### config.mk
export PLATFORM = ihp-sg13g2
export DESIGN_NAME = param_sorter
export DESIGN_NICKNAME = d
export VERILOG_FILES = /design/src/rtl/param_sorter.sv
export SDC_FILE = /design/constraint.sdc
export NUM_CORES = 1
export LEC_CHECK = 0
export BUFFER_PORTS_ARGS = -buffer_cell sg13g2_buf_2
export CAP_MARGIN = 20
export CORE_ASPECT_RATIO = 0.6
export CORE_MARGIN = 20
export CORE_UTILIZATION = 60
export DETAILED_ROUTE_END_ITERATION = 7
export GPL_TIMING_DRIVEN = 0
export HOLD_SLACK_MARGIN = 0.12
export PLACE_DENSITY = 0.78
export SKIP_LAST_GASP = 1
export SLEW_MARGIN = 20
export SYNTH_ARGS = -nofsm -noshare
export SYNTH_HDL_FRONTEND = slang
export SYNTH_SLANG_ARGS = --single-unit
### constraint.sdc
create_clock -name clk -period 2.85 [get_ports clk]
set_input_delay 0.1425 -clock clk [delete_from_list [all_inputs] [get_ports clk]]
set_output_delay 0.1425 -clock clk [all_outputs]
set_load 0.05 [all_outputs]
### src/rtl/param_sorter.sv
// param_sorter: streaming odd-even transposition sorter.
//   Loads up to DEPTH words over an input valid/ready stream, sorts them in place
//   (ascending or descending, signed or unsigned keys, stable), then drains them
//   over an output valid/ready stream.
// Ports:
//   clk, reset (synchronous, active-low)
//   in_valid/in_ready/in_data/in_last/descend : load stream, order sampled on first word
//   out_valid/out_ready/out_data/out_last     : drain stream, out_last on final word
//   busy  : high while sorting or draining
//   count : words held in the current batch
module param_sorter #(
  parameter int unsigned WIDTH  = 16,
  parameter int unsigned DEPTH  = 10,
  parameter int unsigned SIGNED = 0
) (
  input  logic                         clk,
  input  logic                         reset,
  input  logic                         in_valid,
  output logic                         in_ready,
  input  logic [WIDTH-1:0]             in_data,
  input  logic                         in_last,
  input  logic                         descend,
  output logic                         out_valid,
  input  logic                         out_ready,
  output logic [WIDTH-1:0]             out_data,
  output logic                         out_last,
  output logic                         busy,
  output logic [$clog2(DEPTH+1)-1:0]   count
);

  localparam int unsigned CW = $clog2(DEPTH + 1);

  typedef enum logic [1:0] {
    LOAD  = 2'd0,
    SORT  = 2'd1,
    DRAIN = 2'd2
  } state_e;

  state_e             state_q, state_d;
  logic [CW-1:0]      count_q, count_d;
  logic [CW-1:0]      phase_q, phase_d;
  logic [CW-1:0]      rd_q, rd_d;
  logic               ord_q, ord_d;
  logic               in_ready_q, in_ready_d;
  logic               busy_q, busy_d;
  logic               out_valid_q, out_valid_d;
  logic               out_last_q, out_last_d;
  logic [WIDTH-1:0]   out_data_q, out_data_d;
  logic [WIDTH-1:0]   slot_q [DEPTH];
  logic [WIDTH-1:0]   slot_d [DEPTH];

  logic [CW-1:0]      rd_sel;
  logic [WIDTH-1:0]   rd_word;

  // Strict greater-than under the configured signedness.
  function automatic logic gt(input logic [WIDTH-1:0] a, input logic [WIDTH-1:0] b);
    if (SIGNED != 0) gt = $signed(a) > $signed(b);
    else             gt = a > b;
  endfunction

  // Slot to present next: the current index when priming, the following one on a handshake.
  always_comb begin
    rd_sel  = out_valid_q ? (rd_q + CW'(1)) : rd_q;
    rd_word = '0;
    for (int i = 0; i < int'(DEPTH); i++) begin
      if (CW'(i) == rd_sel) rd_word = slot_q[i];
    end
  end

  // State and control registers.
  always_ff @(posedge clk) begin
    if (!reset) begin
      state_q     <= LOAD;
      count_q     <= '0;
      phase_q     <= '0;
      rd_q        <= '0;
      ord_q       <= 1'b0;
      in_ready_q  <= 1'b0;
      busy_q      <= 1'b0;
      out_valid_q <= 1'b0;
      out_last_q  <= 1'b0;
      out_data_q  <= '0;
    end else begin
      state_q     <= state_d;
      count_q     <= count_d;
      phase_q     <= phase_d;
      rd_q        <= rd_d;
      ord_q       <= ord_d;
      in_ready_q  <= in_ready_d;
      busy_q      <= busy_d;
      out_valid_q <= out_valid_d;
      out_last_q  <= out_last_d;
      out_data_q  <= out_data_d;
    end
  end

  // Storage holds no reset value; a new batch always overwrites what it reads.
  always_ff @(posedge clk) begin
    for (int i = 0; i < int'(DEPTH); i++) slot_q[i] <= slot_d[i];
  end

  // Next-state, datapath and output logic.
  always_comb begin
    state_d     = state_q;
    count_d     = count_q;
    phase_d     = phase_q;
    rd_d        = rd_q;
    ord_d       = ord_q;
    out_valid_d = out_valid_q;
    out_last_d  = out_last_q;
    out_data_d  = out_data_q;
    for (int i = 0; i < int'(DEPTH); i++) slot_d[i] = slot_q[i];

    unique case (state_q)
      LOAD: begin
        if (in_valid && in_ready_q) begin
          for (int i = 0; i < int'(DEPTH); i++) begin
            if (CW'(i) == count_q) slot_d[i] = in_data;
          end
          count_d = count_q + CW'(1);
          if (count_q == '0) ord_d = descend;
          if (count_d == CW'(DEPTH) || in_last) begin
            state_d = SORT;
            phase_d = '0;
          end
        end
      end

      SORT: begin
        // Active pairs in one phase never overlap, so each slot is written at most once.
        for (int i = 0; i < int'(DEPTH) - 1; i++) begin
          if ((i % 2) == int'(phase_q[0]) && (i + 1) < int'(count_q)) begin
            if (ord_q ? gt(slot_q[i+1], slot_q[i]) : gt(slot_q[i], slot_q[i+1])) begin
              slot_d[i]   = slot_q[i+1];
              slot_d[i+1] = slot_q[i];
            end
          end
        end
        phase_d = phase_q + CW'(1);
        if (phase_q == count_q - CW'(1)) begin
          state_d = DRAIN;
          rd_d    = '0;
        end
      end

      DRAIN: begin
        if (!out_valid_q) begin
          // First cycle of the drain primes the output register with slot 0.
          out_valid_d = 1'b1;
          out_data_d  = rd_word;
          out_last_d  = (rd_sel == count_q - CW'(1));
        end else if (out_ready) begin
          if (out_last_q) begin
            out_valid_d = 1'b0;
            out_last_d  = 1'b0;
            count_d     = '0;
            state_d     = LOAD;
          end else begin
            rd_d       = rd_sel;
            out_data_d = rd_word;
            out_last_d = (rd_sel == count_q - CW'(1));
          end
        end
      end

      default: state_d = LOAD;
    endcase
  end

  assign in_ready_d = (state_d == LOAD);
  assign busy_d     = (state_d != LOAD);

  assign in_ready  = in_ready_q;
  assign busy      = busy_q;
  assign out_valid = out_valid_q;
  assign out_last  = out_last_q;
  assign out_data  = out_data_q;
  assign count     = count_q;

endmodule
# After elaboration in Yosys (flattened, before gate mapping)
# Memory sizes are Yosys's and may differ from the RTL's.
# Index checks and enable logic that the tools add are counted.
classes:
  div: 0
  shift: 0
  n_mux: 80
  n_mul: 0
  eq_ne: 32
  bitwise_logic: 1
  add_sub_neg: 4
  order_cmp: 27
  reduce_logical: 25
ops:
  columns: ["cell", "n"]
  rows:
  - ["32-bit two-way mux", 19]
  - ["16-bit two-way mux", 23]
  - ["160-bit one-hot mux with 2 select lines", 1]
  - ["16-bit greater-than comparator", 18]
  - ["160-bit two-way mux", 1]
  - ["4-bit two-way mux", 11]
  - ["3-bit by 4-bit == test with 1-bit output, first input constant", 8]
  - ["4-bit one-hot mux with 2 select lines", 3]
  - ["2-bit inequality test, second input constant", 9]
  - ["2-bit by 4-bit == test with 1-bit output, first input constant", 4]
  - ["4-bit == test, first input constant", 4]
  - ["3-bit by 4-bit < comparator with 1-bit output, first input constant", 4]
  - ["1-bit two-way mux", 15]
  - ["4-bit by 1-bit adder with 4-bit output, second input constant", 3]
  - ["2-bit two-way mux", 6]
  - ["1-bit logical AND", 10]
  - ["5-bit AND reduction", 2]
  - ["3-bit AND reduction", 3]
  - ["1-bit by 4-bit == test with 1-bit output, first input constant", 2]
  - ["4-bit == test", 2]
  - ["4-bit logical NOT", 2]
  - ["2-bit by 4-bit < comparator with 1-bit output, first input constant", 2]
  - ["4-bit < comparator, first input constant", 2]
  - ["2-bit nonzero test", 4]
  - ["10 further kinds", 11]
word_totals:
  in_bits: 22
  memories: 1
  out_inout_bits: 24
  reg_bits: 35
  mem_bits_ro: 0
  latch_bits: 0
  mem_bits_rw: 160
memory_table:
  columns: ["memory", "words", "word_bits", "rd", "rd_ports_with_merged_regs", "write_ports", "line", "source"]
  rows:
  - ["slot_q", 10, 16, 10, 0, 10, "49", "logic [WIDTH-1:0] slot_q [DEPTH];"]

# Logic depth before layout (Yosys ltp)
# Gate-level depths: netlist (run 1).
logic_depth:
  ltp_word: 22
  mapped_depth: 14
  mapped_depth_nobuf: 9

# Worst setup path before layout (run 1)
# No wires, ideal clock.
synth_path:
  kind: "reg-to-reg"
  startpoint: "memory slot_q[5][6]"
  endpoint: "memory slot_q[5][14]"
  n_path_buf: 4
  stages_incl_launch_ff: 14
  setup_ns: 0.122
  path_slack_ns: 1.025
  period_less_slack_ns: 1.825
  arrival_ns: 1.703
  required_time_ns: 2.728
  path_cell_list: "dfrbpq_1 -> buf_16 -> or2_1 -> a221oi_1 -> nand4_1 -> nor4_2 -> or4_1 -> a22oi_1 -> buf_4 -> and3_1 -> nor3_2 -> buf_8 -> buf_16 -> mux2_1"
synth_rtl:
  columns: ["item", "line"]
  rows:
  - ["from (decl)", "49"]

==> results of run 1 <==
==> worst max-delay path, delay by kind of cell (launching register included) <==
family / cells / cell delay, ps
multiplexers: 1 / 210
buffers and inverters: 9 / 1180
AND/OR/NAND/NOR: 4 / 500
XOR/XNOR: 1 / 120
AO/OA/AOI/OAI: 3 / 510
flip-flops: 1 / 170
==> metrics by stage <==
stage                     util (%)  power (uW)  hold slack, ps  TNS (ps)  instances
after floorplan                  -        8049           279.8         0       2481
after global placement       65.08        9077           322.2         0       2525
after detailed placement     67.31        9389           326.8     -4099       2676
after CTS                    72.52       12950           133.1         0       2749
after global routing         72.81       13670           160.3    -91.19       2761
final                        72.81       13240           183.5    -23.61       2761
==> sequential cells by signal, indices dropped and copies added, names as in the netlist, 2 cells and up <==
name,flops
out_data,16
phase_q,4
state_q,2
count,4
rd_q,4
slot_q,160
==> where the power goes <==
part           switching, uW  internal (uW)  total (uW)
Clock                   1050           2490        3540
Combinational           3100           1900        5000
Sequential               151           4550        4700
==> worst paths after layout <==
path                                               start                        to  slack (ps)
worst max-delay path             slot_q[7][15]$_DFFE_PP_    slot_q[6][5]$_DFFE_PP_         -10
worst min-delay path                             in_last   phase_q[1]$_SDFFE_PN0P_         180
worst max register to register   slot_q[7][15]$_DFFE_PP_    slot_q[6][5]$_DFFE_PP_         -10
worst min register to register  out_data[9]$_SDFFE_PN0P_  out_data[9]$_SDFFE_PN0P_         330
==> cell usage after synthesis, drive strengths merged, types with 55 or more instances <==
| cell | instances | area [um2] |
|---|---|---|
| nor2 | 194 | 1412 |
| and2 | 55 | 499.0 |
| o21ai | 229 | 2077 |
| buf | 328 | 3146 |
| inv | 185 | 1011 |
| a21oi | 144 | 1306 |
| nand2b | 88 | 798.3 |
| nand2 | 156 | 1132 |
| a22oi | 116 | 1258 |
| a221oi | 158 | 2293 |
| xor2 | 67 | 972.5 |
| dfrbpq | 195 | 9553 |
| mux2 | 91 | 1653 |
==> kinds of logic after synthesis <==
family	count (synthesis)	share of synthesized area [%]
other	1	0.02405
multiplexers	91	5.477
buffers and inverters	513	13.77
XOR/XNOR	102	4.906
flip-flops	195	31.65
AND/OR/NAND/NOR	714	20.17
AO/OA/AOI/OAI	671	23.99
==> routing by layer <==
| layer | share of wire (%) | routed length (um) |
|---|---|---|
| Metal5 | 6.1 | 6057 |
| Metal4 | 11 | 10750 |
| Metal3 | 48 | 47850 |
| Metal2 | 35 | 34620 |
==> area by class of cell <==
| cell class | instances | area (um2) | area share, % |
|---|---|---|---|
| clock buffers | 49 | 2223 | 6.211 |
| flip-flops and latches | 195 | 9553 | 26.69 |
| plain buffers | 328 | 3146 | 8.791 |
| inverters | 185 | 1011 | 2.824 |
| repair buffers | 228 | 1943 | 5.430 |
| multi-input cells | 1578 | 16480 | 46.05 |
| tie cells | 195 | 1415 | 3.955 |
| clock inverters | 3 | 16.33 | 0.04563 |
==> cells in the final DEF, fill, tap and decap left out, types with 3 or more instances in the layout <==
| cell | synthesis | final |
|---|---|---|
| a21o_1 | 24 | 24 |
| a21oi_1 | 144 | 144 |
| a221oi_1 | 158 | 158 |
| a22oi_1 | 116 | 116 |
| and2_1 | 55 | 55 |
| and3_1 | 4 | 4 |
| and4_1 | 7 | 7 |
| buf_1 | 171 | 321 |
| buf_16 | 2 | 51 |
| buf_2 | 100 | 157 |
| buf_4 | 43 | 46 |
| buf_8 | 12 | 12 |
| dfrbpq_1 | 195 | 195 |
| dlygate4sd3_1 | 0 | 18 |
| inv_1 | 183 | 186 |
| mux2_1 | 90 | 90 |
| nand2_1 | 156 | 156 |
| nand2b_1 | 88 | 88 |
| nand3_1 | 23 | 23 |
| nand3b_1 | 6 | 6 |
| nand4_1 | 36 | 36 |
| nor2_1 | 193 | 193 |
| nor2b_1 | 50 | 50 |
| nor3_1 | 52 | 50 |
| nor3_2 | 2 | 4 |
| nor4_1 | 11 | 11 |
| nor4_2 | 3 | 3 |
| o21ai_1 | 229 | 229 |
| or2_1 | 21 | 21 |
| or4_1 | 4 | 4 |
| tiehi | 1 | 195 |
| xnor2_1 | 35 | 35 |
| xor2_1 | 67 | 67 |
==> what timing repair did <==
item                                   4_1_cts  5_1_grt
pin swaps                                    3        7
setup endpoints to repair                   26       65
hold buffers                                17        1
setup buffers                                4       11
resized for setup                            1        9
endpoints found under the hold margin       17        1
==> results.yml, run 1 <==
setup_path:
  path_max_fanout: 8
  end_kind: "register"
  startpoint_type: "register"
  cp_slowest_cell: "buf_1"
  cpPeakStageDelay_ps: 240
  cp.required_ps: 3000
  worstSetupPathType: "reg -> reg"
  worstPathCellList: "buf_4 > buf_1 > xor2_1 > a221oi_1 > nand4_1 > buf_2 > nor4_2 > buf_2 > o21ai_1 > nand4_1 > mux2_2 > buf_8 > buf_2 > and2_1 > buf_8 > buf_8 > buf_1 > a221oi_1"
  crit_arrival_ps: 3010
  rr_worst_depth: 18
die:
  die_area_um2: 70430
  ios: 46
  start_util_pct: 61.41
  die_w_um: 329.6
  tap-cell-count: 0
  die_y_um: 213.7
  core_um2: 49150
  fp-row-count: 45
grt:
  first_global_vias: 18661
  use_metal4_pct: 2.045
  grt_max_degree: 17
  metal2_usage_pct: 34.21
  top_usage_layer: "Metal2"
  antenna_found_initial: 0
  track_usage_pct: 18.08
  overflow: 0
  use_metal3_pct: 32.70
  grt_pass1_wl_um: 141100
placement:
  portBuffers: 44
  postPlaceCellArea_um2: 33090
  globalplace.congestion: 0.5882
  dp_hpwl_um: 81810
  pre_cts_ws_ps: -276.0
outcome:
  status: "complete, but fails checks"
  violations: "fanout limit, setup timing"
drt:
  drc_errors: 0
  num_vias: 19639
  routedWlPerCell_um: 35.96
  drtAntennaViolNets: 0
  drtIter0Drc: 2409
  firstDrtPassIters: 6
  vias_per_cell: 7.113
  wirelength_um: 99270
synth:
  ys_seq_area_share_pct: 31.65
  syn_area_um2: 30180
  synth_ff_type: "dfrbpq_1"
  syn_area_per_cell_um2: 13.20
  synth_cells: 2287
  synth_warnings: 1
  ys_ff_latch: 195
  synth.distinct_cells: 36
pwr:
  power_density_nw_per_um2: 370.0
  ir_drop_v: 0.01175
  leakage_uw: 1.073
timing:
  maxSlewHeadroom_pct: 84.70
  fin_ws_ps: -13.71
  tightest_slew_ps: 383.6
  finClkSkew_ps: 5.583
  setup_viol: 2
  hold_viol_final: 0
  drv_fanout: 1
  fin_crit_sh_pct: 100.5
  fmax_mhz: 349.2
  drv_slew: 0
  min_period_ps: 2864
clock_network:
  cts_buffers: 49
  cts.sinks: 195
  cts-root-buf: "buf_16"
  htreeDepth: 5
  clock_latency_ps: 300
  clock_path_buffers: 3
  cts_tree: "built"
  clk_pin_slew_worst_paths_ps: 20
min_path:
  hold_path_depth: 4
  hp-class: "in -> reg"
cells_and_area:
  diodes: 0
  syn_to_final_growth_pct: 18.57
  drive_gt1_share_pct: 10.03
  nNetsFinal: 2782
  nFillCells: 2337
  final_area_um2: 35790
job:
  cap_violations: 0
No activity file was read; power rests on OpenSTA's default activity.
==> inputs of run 2 (changes only) <==
CAP_MARGIN = default   (was 20)
clock period = 2.7 ns   (was 2.85 ns; I/O delays follow)
==> run 2 against run 1 <==
Against the previous run:
- sequential cell count unchanged
- first-iteration DRC count up 1.0%
- final area up 0.27%
- count of clock-buffer cells in the layout unchanged
- clock power up 5%
- die area unchanged
- the flow finishes with violations (fanout limit)
- wire length up 0.14%
- hold slack worse by 8.3 ps
- largest cell class unchanged
==> results.yml, run 2 (synthesized netlist as in run 1, its figures left out) <==
placement:
  globalplace.congestion: 0.5882
  portBuffers: 44
  dp_cells: 2676
  dp_hpwl_um: 81810
setup_path:
  cp.required_ps: 2860
  worstSetupPathType: "reg -> reg"
  end_kind: "register"
  path_max_fanout: 8
  crit_arrival_ps: 2850
  startpoint_type: "register"
timing:
  tightest_slew_ps: 380.4
  finClkSkew_ps: 5.486
  setup_viol: 0
  drv_fanout: 1
  maxSlewHeadroom_pct: 84.83
  drv_slew: 0
  min_period_ps: 2685
  fin_crit_sh_pct: 99.44
  hold_viol_final: 0
  fmax_mhz: 372.5
  totalNegativeSetupSlack_ps: 0
min_path:
  hp-class: "in -> reg"
grt:
  grt_pass1_wl_um: 141200
  first_global_vias: 18679
  overflow: 0
  use_metal4_pct: 1.903
  antenna_found_initial: 0
  metal2_usage_pct: 34.32
  use_metal3_pct: 32.74
  grt_max_degree: 17
  track_usage_pct: 18.08
  top_usage_layer: "Metal2"
outcome:
  violations: "fanout limit"
  status: "complete, but fails checks"
die:
  die_w_um: 329.6
  tap-cell-count: 0
  start_util_pct: 61.41
  core_um2: 49150
  fp-row-count: 45
  ios: 46
  die_y_um: 213.7
  die_area_um2: 70430
pwr:
  power_density_nw_per_um2: 390.7
  ir_drop_v: 0.01225
  leakage_uw: 1.067
drt:
  drtAntennaViolNets: 0
  drc_errors: 0
  num_vias: 19716
  routedWlPerCell_um: 35.94
  drtIter0Drc: 2433
  wirelength_um: 99410
  vias_per_cell: 7.128
  firstDrtPassIters: 7
cells_and_area:
  syn_to_final_growth_pct: 18.89
  diodes: 0
  nNetsFinal: 2787
  largest_reg_flops: 160
  drive_gt1_share_pct: 10.77
  fin_cells: 2766
  layout_commonest_cell: "buf_1"
  fin_util_pct: 73.00
  top_register: "slot_q"
  final_cell_mix: "buf_1 (309), o21ai_1 (229), dfrbpq_1 (195), tiehi (195), nor2_1 (193)"
clock_network:
  clock_latency_ps: 300
  cts-root-buf: "buf_16"
  clock_path_buffers: 3
  cts_tree: "built"
  cts.sinks: 195
  cts_buffers: 49
  clk_pin_slew_worst_paths_ps: 20
  htreeDepth: 5
job:
  cap_violations: 0
==> run 2: worst paths after layout <==
check | end | slack, ps | start | cells past startpoint
min | phase_q[1]$_SDFFE_PN0P_ | 180 | in_last | 4
min reg2reg | out_data[9]$_SDFFE_PN0P_ | 330 | out_data[9]$_SDFFE_PN0P_ | 2
max reg2reg | slot_q[8][13]$_DFFE_PP_ | 20 | slot_q[8][7]$_DFFE_PP_ | 15
max | slot_q[8][13]$_DFFE_PP_ | 20 | slot_q[8][7]$_DFFE_PP_ | 15
==> run 2: where the power goes <==
part           internal (uW)  switching (uW)  total, uW
clock network           2630            1100       3730
logic                   2040            3280       5320
registers               4800             161       4960
total                   9470            4540      14000
==> run 2: metrics by stage <==
step / setup slack, ps / hold slack [ps] / instance area [um2] / power, uW
after detailed placement: -426.0 / 326.8 / 33090 / 9911
after global routing: -25.59 / 152.8 / 35880 / 14480
final: 15.22 / 175.2 / 35880 / 14020
after floorplan: 875.5 / 272.3 / 31590 / 8496
after CTS: 20.77 / 125.6 / 35710 / 13690
after global placement: 141.5 / 322.2 / 31990 / 9581
==> run 2: worst max-delay path, cell delays in order (launching register included) <==
cell      delay, ps
dfrbpq_1        170
buf_2            70
buf_1           190
xor2_1          130
nor4_1          350
nand4_1         200
buf_4           140
a21oi_1         130
a221oi_1        100
nand4_1          80
nor2b_1         110
buf_2           130
buf_2           150
buf_1           280
mux2_1          220
o21ai_1          90
==> run 2: layout make-up <==
class,count,area [um2]
Buffer,328,3146
Clock inverter,3,16.33
Fill cell,2339,13270
Tie cell,195,1415
Sequential cell,195,9553
Clock buffer,49,2223
Timing Repair Buffer,233,2010
Multi-Input combinational cell,1578,16510
Inverter,185,1011
==> run 2: repair_timing <==
item	CTS	global route
pin swaps	9	14
hold endpoints to repair	18	1
hold buffers	17	1
gates resized for setup	11	18
setup buffers	8	12
setup endpoints to repair	63	91
==> run 2: metal layers <==
layer,wire length [um],vias to the layer above
Metal1,-,8796
Metal5,6123,-
Metal2,34610,8808
Metal3,48020,1826
Metal4,10660,286
